<file path="src/rtl/muldiv_unit.sv">
// RV32M-style multiply/divide unit.
// Multiplies take one compute cycle; divides use a radix-2 restoring
// divider on operand magnitudes with a final sign-fix cycle.
// Divide-by-zero and signed overflow results are produced immediately.
module muldiv_unit #(
   parameter int XLEN = 32
) (
   input  logic            clk,
   input  logic            rst_n,
   input  logic            flush_i,
   input  logic            valid_i,
   output logic            ready_o,
   input  logic [2:0]      op_i,
   input  logic [XLEN-1:0] op1_i,
   input  logic [XLEN-1:0] op2_i,
   output logic            valid_o,
   input  logic            ready_i,
   output logic [XLEN-1:0] res_o,
   output logic            busy_o
);

   localparam int CW = ($clog2(XLEN + 1) > 6) ? $clog2(XLEN + 1) : 6;
   localparam logic [CW-1:0]   LAST     = CW'(XLEN);
   localparam logic [XLEN-1:0] MOST_NEG = {1'b1, {(XLEN-1){1'b0}}};

   typedef enum logic [1:0] {IDLE, MUL, DIV, DONE} state_t;

   state_t state, state_next;

   logic [2:0]      op_q;
   logic [XLEN-1:0] a_q;
   logic [XLEN-1:0] b_q;
   logic [XLEN-1:0] quo_q;
   logic [XLEN-1:0] rem_q;
   logic [XLEN-1:0] res_q;
   logic [CW-1:0]   cnt;
   logic            q_neg;
   logic            r_neg;

   logic            req_signed;
   logic            div_by_zero;
   logic            div_ovf;
   logic            div_special;
   logic [XLEN-1:0] special_res;
   logic            op1_neg;
   logic            op2_neg;
   logic [XLEN-1:0] op1_mag;
   logic [XLEN-1:0] op2_mag;

   logic              mul_a_sign;
   logic              mul_b_sign;
   logic [2*XLEN-1:0] mul_a_ext;
   logic [2*XLEN-1:0] mul_b_ext;
   logic [2*XLEN-1:0] product;
   logic [XLEN-1:0]   mul_res;

   logic [XLEN:0]   shifted;
   logic            fits;
   logic [XLEN-1:0] rem_step;
   logic [XLEN-1:0] quo_step;
   logic [XLEN-1:0] div_res;

   // Decode the incoming request: special divide cases and operand magnitudes.
   always_comb begin
      req_signed  = ~op_i[0];
      div_by_zero = (op2_i == '0);
      div_ovf     = req_signed & (op1_i == MOST_NEG) & (op2_i == '1);
      div_special = op_i[2] & (div_by_zero | div_ovf);
      if (div_by_zero) begin
         special_res = op_i[1] ? op1_i : '1;
      end else begin
         special_res = op_i[1] ? '0 : op1_i;
      end
      op1_neg = req_signed & op1_i[XLEN-1];
      op2_neg = req_signed & op2_i[XLEN-1];
      op1_mag = op1_neg ? ('0 - op1_i) : op1_i;
      op2_mag = op2_neg ? ('0 - op2_i) : op2_i;
   end

   // Full-width product of the registered operands, sign-extended per op.
   always_comb begin
      mul_a_sign = a_q[XLEN-1] & (op_q[1:0] != 2'b11);
      mul_b_sign = b_q[XLEN-1] & (op_q[1:0] == 2'b01);
      mul_a_ext  = {{XLEN{mul_a_sign}}, a_q};
      mul_b_ext  = {{XLEN{mul_b_sign}}, b_q};
      product    = mul_a_ext * mul_b_ext;
      mul_res    = (op_q[1:0] == 2'b00) ? product[XLEN-1:0] : product[2*XLEN-1:XLEN];
   end

   // One restoring-division step plus the final sign correction.
   always_comb begin
      shifted  = {rem_q, quo_q[XLEN-1]};
      fits     = (shifted >= {1'b0, b_q});
      rem_step = fits ? (shifted[XLEN-1:0] - b_q) : shifted[XLEN-1:0];
      quo_step = {quo_q[XLEN-2:0], fits};
      if (op_q[1]) begin
         div_res = r_neg ? ('0 - rem_q) : rem_q;
      end else begin
         div_res = q_neg ? ('0 - quo_q) : quo_q;
      end
   end

   // State register.
   always_ff @(posedge clk or negedge rst_n) begin
      if (!rst_n) begin
         state <= IDLE;
      end else begin
         state <= state_next;
      end
   end

   // Next-state selection; a flush returns to IDLE from anywhere.
   always_comb begin
      state_next = state;
      case (state)
         IDLE: begin
            if (valid_i) begin
               if (!op_i[2]) begin
                  state_next = MUL;
               end else if (div_special) begin
                  state_next = DONE;
               end else begin
                  state_next = DIV;
               end
            end
         end
         MUL:  state_next = DONE;
         DIV:  state_next = (cnt == LAST) ? DONE : DIV;
         DONE: state_next = ready_i ? IDLE : DONE;
         default: state_next = IDLE;
      endcase
      if (flush_i) begin
         state_next = IDLE;
      end
   end

   // Handshake and status outputs follow directly from the state.
   always_comb begin
      ready_o = (state == IDLE) & ~flush_i;
      valid_o = (state == DONE);
      busy_o  = (state != IDLE);
      res_o   = res_q;
   end

   // Operand capture, iteration and result registers; a flush leaves them untouched.
   always_ff @(posedge clk or negedge rst_n) begin
      if (!rst_n) begin
         op_q  <= '0;
         a_q   <= '0;
         b_q   <= '0;
         quo_q <= '0;
         rem_q <= '0;
         res_q <= '0;
         cnt   <= '0;
         q_neg <= 1'b0;
         r_neg <= 1'b0;
      end else if (!flush_i) begin
         case (state)
            IDLE: begin
               if (valid_i) begin
                  op_q  <= op_i;
                  a_q   <= op1_i;
                  cnt   <= '0;
                  rem_q <= '0;
                  q_neg <= op1_neg ^ op2_neg;
                  r_neg <= op1_neg;
                  if (op_i[2]) begin
                     b_q   <= op2_mag;
                     quo_q <= op1_mag;
                     if (div_special) begin
                        res_q <= special_res;
                     end
                  end else begin
                     b_q <= op2_i;
                  end
               end
            end
            MUL: begin
               res_q <= mul_res;
            end
            DIV: begin
               if (cnt == LAST) begin
                  res_q <= div_res;
               end else begin
                  rem_q <= rem_step;
                  quo_q <= quo_step;
                  cnt   <= cnt + CW'(1);
               end
            end
            default: begin
            end
         endcase
      end
   end

endmodule
</file>
<file path="config.mk">
export PLATFORM = ihp-sg13g2
export DESIGN_NAME = muldiv_unit
export DESIGN_NICKNAME = d
export VERILOG_FILES = /design/src/rtl/muldiv_unit.sv
export SDC_FILE = /design/constraint.sdc
export NUM_CORES = 2
export LEC_CHECK = 0
export BUFFER_PORTS_ARGS = -buffer_cell sg13g2_buf_2
export CAP_MARGIN = 20
export CORE_MARGIN = 25
export CORE_UTILIZATION = 25
export CTS_BUF_LIST = sg13g2_buf_16
export DETAILED_ROUTE_END_ITERATION = 8
export GPL_ROUTABILITY_DRIVEN = 0
export HOLD_SLACK_MARGIN = 0.06
export PLACE_DENSITY = 0.45
export SKIP_CTS_REPAIR_TIMING = 1
export SLEW_MARGIN = 20
export SYNTH_ARGS = -nofsm -noshare
export SYNTH_HDL_FRONTEND = slang
export SYNTH_SLANG_ARGS = --single-unit
</file>
<file path="constraint.sdc">
create_clock -name clk -period 4.5 [get_ports clk]
set_input_delay 0.225 -clock clk [delete_from_list [all_inputs] [get_ports clk]]
set_output_delay 0.225 -clock clk [all_outputs]
set_load 0.02 [all_outputs]
</file>
Yosys cells after proc, flatten, opt, wreduce, memory -nomap -nowiden:

Cells that the tools add are included.

* input bits: 72
* register bits: 172
* logic and storage cells: 87

* multipliers: 1
* add/subtract/negate cells: 6
* mux-type cells: 33
* magnitude comparators: 1
* equality and inequality tests: 14
* bitwise gates (word level): 12
* reduce and logical (&&, ||, !) cells: 10

Operators by type and width (count)
* 32-bit two-way mux: 20
* 32-bit one-hot mux with 2 select lines: 2
* 1-bit by 32-bit subtractor with 32-bit output (first input constant): 4
* 32-bit one-hot mux with 3 select lines: 1
* 32-bit equality test (second input constant): 2
* 33-bit by 33-bit multiplier with 64-bit output: 1
* 33-bit by 32-bit >= comparator with 1-bit output: 1
* 32-bit logical NOT: 1
* 32-bit subtractor: 1
* 6-bit two-way mux: 2
* 2-bit inequality test (second input constant): 6
* 6-bit one-hot mux with 2 select lines: 1
* 1-bit bitwise AND: 8
* 2-bit two-way mux: 4
* 2-bit one-hot mux with 4 select lines: 1
* 6-bit by 1-bit adder with 6-bit output (second input constant): 1
* 6-bit equality test (second input constant): 1
* 6-bit AND reduction: 1
* 5-bit AND reduction: 1
* 2-bit by 1-bit equality test with 1-bit output (second input constant): 2
* 2-bit equality test (second input constant): 2
* 2-bit logical NOT: 2
* 4-bit AND reduction: 1
* 2-bit nonzero test: 2
* other kinds (7): 9

Logic depth before layout (Yosys ltp):

* depth in word-level cells: 10
* gate-level depth with buffers: 47
* mapped depth without buffers: 32

Worst setup path after synthesis:

Ideal clock, no wire load.

* path type: reg-to-reg
* start point: register a_q[4]
* end point: register res_q[30] (netlist: res_o[30])
* path slack: -0.109 ns
* arrival time: 4.481 ns
* buffers on the path: 11
* cell stages (with the launch flop): 44
* path through: dfrbpq_1 -> buf_8 -> buf_16 -> buf_4 -> nand4_1 -> o21ai_1 -> buf_2 -> xor2_1 -> xor2_1 -> o21ai_1 -> a21oi_2 -> nand3_1 -> a21oi_1 -> buf_4 -> xor2_1 -> a21oi_1 -> nor4_1 -> xnor2_1 -> (+8 left out) -> a21o_2 -> buf_8 -> o21ai_1 -> a21oi_2 -> o21ai_1 -> buf_4 -> o21ai_1 -> o21ai_1 -> buf_4 -> nand3_1 -> nand3b_1 -> a22oi_1 -> buf_2 -> o21ai_1 -> buf_4 -> a221oi_1 -> xnor2_1 -> o21ai_1

* cells in the longest elaborated chain, start to end: 3

Ends and longest elaborated chain
* start, declared: line 31 `logic [XLEN-1:0] a_q;`
* start signal, assigned: line 162 `a_q <= op1_i;`
* 33-bit by 33-bit multiplier with 64-bit output: line 86 `product = mul_a_ext * mul_b_ext;`
* 32-bit two-way mux: line 87 `mul_res = (op_q[1:0] == 2'b00) ? product[XLEN-1:0] : product[2*XLEN-1:XLEN];`
* 32-bit one-hot mux with 3 select lines: line 158 `case (state)`
* end signal, assigned: line 171 `res_q <= special_res;`
* end signal, assigned: line 179 `res_q <= mul_res;`
* end signal, assigned: line 183 `res_q <= div_res;`
* end, declared: line 35 `logic [XLEN-1:0] res_q;`

No other way between the ends.
A chain may end at the register's enable or synchronous reset.

Worst setup path in the final report:

* start point: register a_q[6]
* end point: register res_q[22] (netlist: res_o[22])

The elaborated chain is that of the path after synthesis.

==> results_dict.tcl <==
set metrics [dict create \
    root_buffer "buf_16" \
    cts.sinks 172 \
    hp-class "in2reg" \
    antenna_found_initial 4 \
    vias 83000 \
    cp_max_fo 8 \
    numPortBuffers 106 \
    finalSetupViolCount 63 \
    tap_cells 0 \
    ant_nets 0 \
    ios 107 \
    synth_seq_area_share_pct 6.75 \
    cp_common_cell "o21ai_1" \
    critPathCaptureType "flip-flop" \
    postLayoutSetupSlackWorst_ns -0.908 \
    grt_pass1_wl_um 567000 \
    drtIter0Drc 4788 \
    syn-num-nets 11300 \
    rsz0062_at_grt "true" \
    die_w_um 757 \
    drv_slew 0 \
    status "finished, violations left" \
    grt_pass1_vias 78900 \
    final_cell_area_sq_um 154000 \
    crit_family "compound AO/OA/AOI/OAI gates" \
    path_class "reg2reg" \
    fmax_mhz 185 \
    max_slew.worst_pin.slew_ns 0.604 \
    synth-warning-count 1 \
    synth_seq_cells 172 \
    synth_cells 11300 \
    htree_num_levels 5 \
    fin_nets 14800 \
    dp_hpwl_um 347000 \
    multiInputGateArea_sq_um 98700 \
    clockBufferDepth 3 \
    insertion_delay_ns 0.30 \
    metal3_length_um 175000 \
    wl_metal4_um 17700 \
    final_cells 14800 \
    cp-start-kind "flip-flop" \
    cts_made_buffers 49 \
    die_h_um 757 \
    hold_violations 0 \
    cp_data_required_time_ns 4.68 \
    wirelength_um 393000 \
    row_count 186 \
    grt.overflow.total 0 \
    grt.total_usage_pct 8.43 \
    drive_gt1_share_pct 8.43 \
    ys_types 39 \
    first_pass_iters 6 \
    period_share_pct 120 \
    die_area_sq_um 573000 \
    skew_ns 0.0101 \
    period_minus_slack_ns 5.41 \
    coreArea_sq_um 496000 \
    failed_checks "max-fanout violations, negative setup slack" \
    metal2_length_um 200000 \
    slowest_stage "xor2_1" \
    synth-main-ff-cell "dfrbpq_1" \
    grt_max_degree 17 \
    placedInstanceArea_sq_um 150000 \
    nFillCells 35000 \
    max-slew-margin-rel_pct 75.9 \
    cts_tree "done" \
    avgSynthCellArea_sq_um 11.1 \
    netlist_area_sq_um 125000 \
    n_antenna_cell 0 \
    post-route-drc-count 0 \
    slowest_delay_ns 0.24 \
    arrival_ns 5.59 \
    areaGrowthSynthToFinish_pct 23.2 \
    dpl.cell_count 14600 \
    seqCellArea_sq_um 8450 \
    maxCapViolations 0 \
    drv_fanout 1 \
    wire_per_inst_um 26.6 \
    crit_buf_inv 8 \
    routed_via_density 5.62 \
    clkTransAtPathRegs_ns 0.02 \
    initial_utilization_pct 25.2 \
]
## stage by stage
step                utilization (%)  TNS (ns)  hold slack [ns]  setup WS (ns)
floorplan                         -  -0.00529            0.266       -0.00529
global placement               30.1    -34.67            0.273          -1.23
detailed placement             30.1    -36.27            0.278          -1.22
CTS                            30.6    -38.11            0.135          -1.25
global route                   31.0    -54.35            0.140          -1.38
finish                         31.0    -25.90            0.176         -0.908
## final cells by class
type,instances,area share (%)
flip-flops and latches,172,5.49
repair buffers,4826,28.0
clock buffers,49,1.44
inverters,258,0.920
clock inverters,12,0.0425
multi-input cells,9453,64.1
## logic make-up after synthesis
kind of cell / share of synthesized area [%]
DFF: 6.75
muxes: 0.944
buffers and inverters: 14.6
and+or+nand+nor: 28.9
xor gates and xnor gates: 28.2
AOI/OAI and AO/OA: 20.6
## synth_stat cells (all sizes together) (222+ instances only)
| cell type | instances | area share [%] |
|---|---|---|
| nand2 | 1891 | 11 |
| xnor2 | 1861 | 22 |
| buf | 1394 | 13 |
| o21ai | 1259 | 9.1 |
| nor2 | 769 | 4.5 |
| a21oi | 704 | 5.2 |
| xor2 | 565 | 6.6 |
| and2 | 317 | 2.3 |
| a22oi | 266 | 2.3 |
| inv | 258 | 1.1 |
| or2 | 246 | 1.8 |
| a21o | 243 | 2.5 |
| nand2b | 234 | 1.7 |
| nand4 | 222 | 1.9 |
## final timing paths
kind | startpoint | slack (ns) | end | depth (start not counted)
setup / recovery | a_q[6]$_DFFE_PN0P_ | -0.91 | res_o[22]$_DFFE_PN0P_ | 38
hold / removal | op_i[2] | 0.18 | state[1]$_DFFE_PN0P_ | 3
setup reg to reg | a_q[6]$_DFFE_PN0P_ | -0.91 | res_o[22]$_DFFE_PN0P_ | 38
hold reg to reg | res_o[10]$_DFFE_PN0P_ | 0.28 | res_o[10]$_DFFE_PN0P_ | 2
max in group asynchronous | rst_n | 2.87 | a_q[31]$_DFFE_PN0P_ | 6
min in group asynchronous | rst_n | 0.39 | quo_q[10]$_DFFE_PN0P_ | 2
## sequential cells by signal, summed over array words and instances, names as in the netlist, 2 cells and up
| signal | flops |
|---|---|
| a_q | 32 |
| b_q | 32 |
| quo_q | 32 |
| rem_q | 32 |
| res_o | 32 |
| cnt | 6 |
| op_q | 2 |
| state | 2 |
## worst reg2reg max path, delay by kind of cell, from the launching register on
kind	cells	stage delay (ns)
AO/OA/AOI/OAI	15	2.00
XOR/XNOR	8	1.26
buffers and inverters	8	0.97
flip-flops	1	0.19
multiplexers	1	0.21
AND/OR/NAND/NOR	6	0.67
## cell usage in the layout (no fill, tap or decap), types with 222 or more instances in the layout
cell,instances
buf_8,286
xnor2_1,1861
and2_1,316
buf_1,3785
nand4_1,222
a21oi_1,660
o21ai_1,1259
a21o_1,240
inv_1,264
nand2_1,1842
nand2b_1,234
a22oi_1,266
xor2_1,565
or2_1,245
nor2_1,762
buf_2,580
## routing by layer
layer,vias to the layer above,part of all wire (%),GRT usage [%]
Metal2,37200,51,20.0
Metal5,-,0.060,0
Metal3,1873,44,14.0
Metal1,43800,-,-
Metal4,31,4.5,0.265
Power is left out: the tool's default activity adds up to more than one toggle a clock period on the data nets, which glitch-free logic cannot reach.
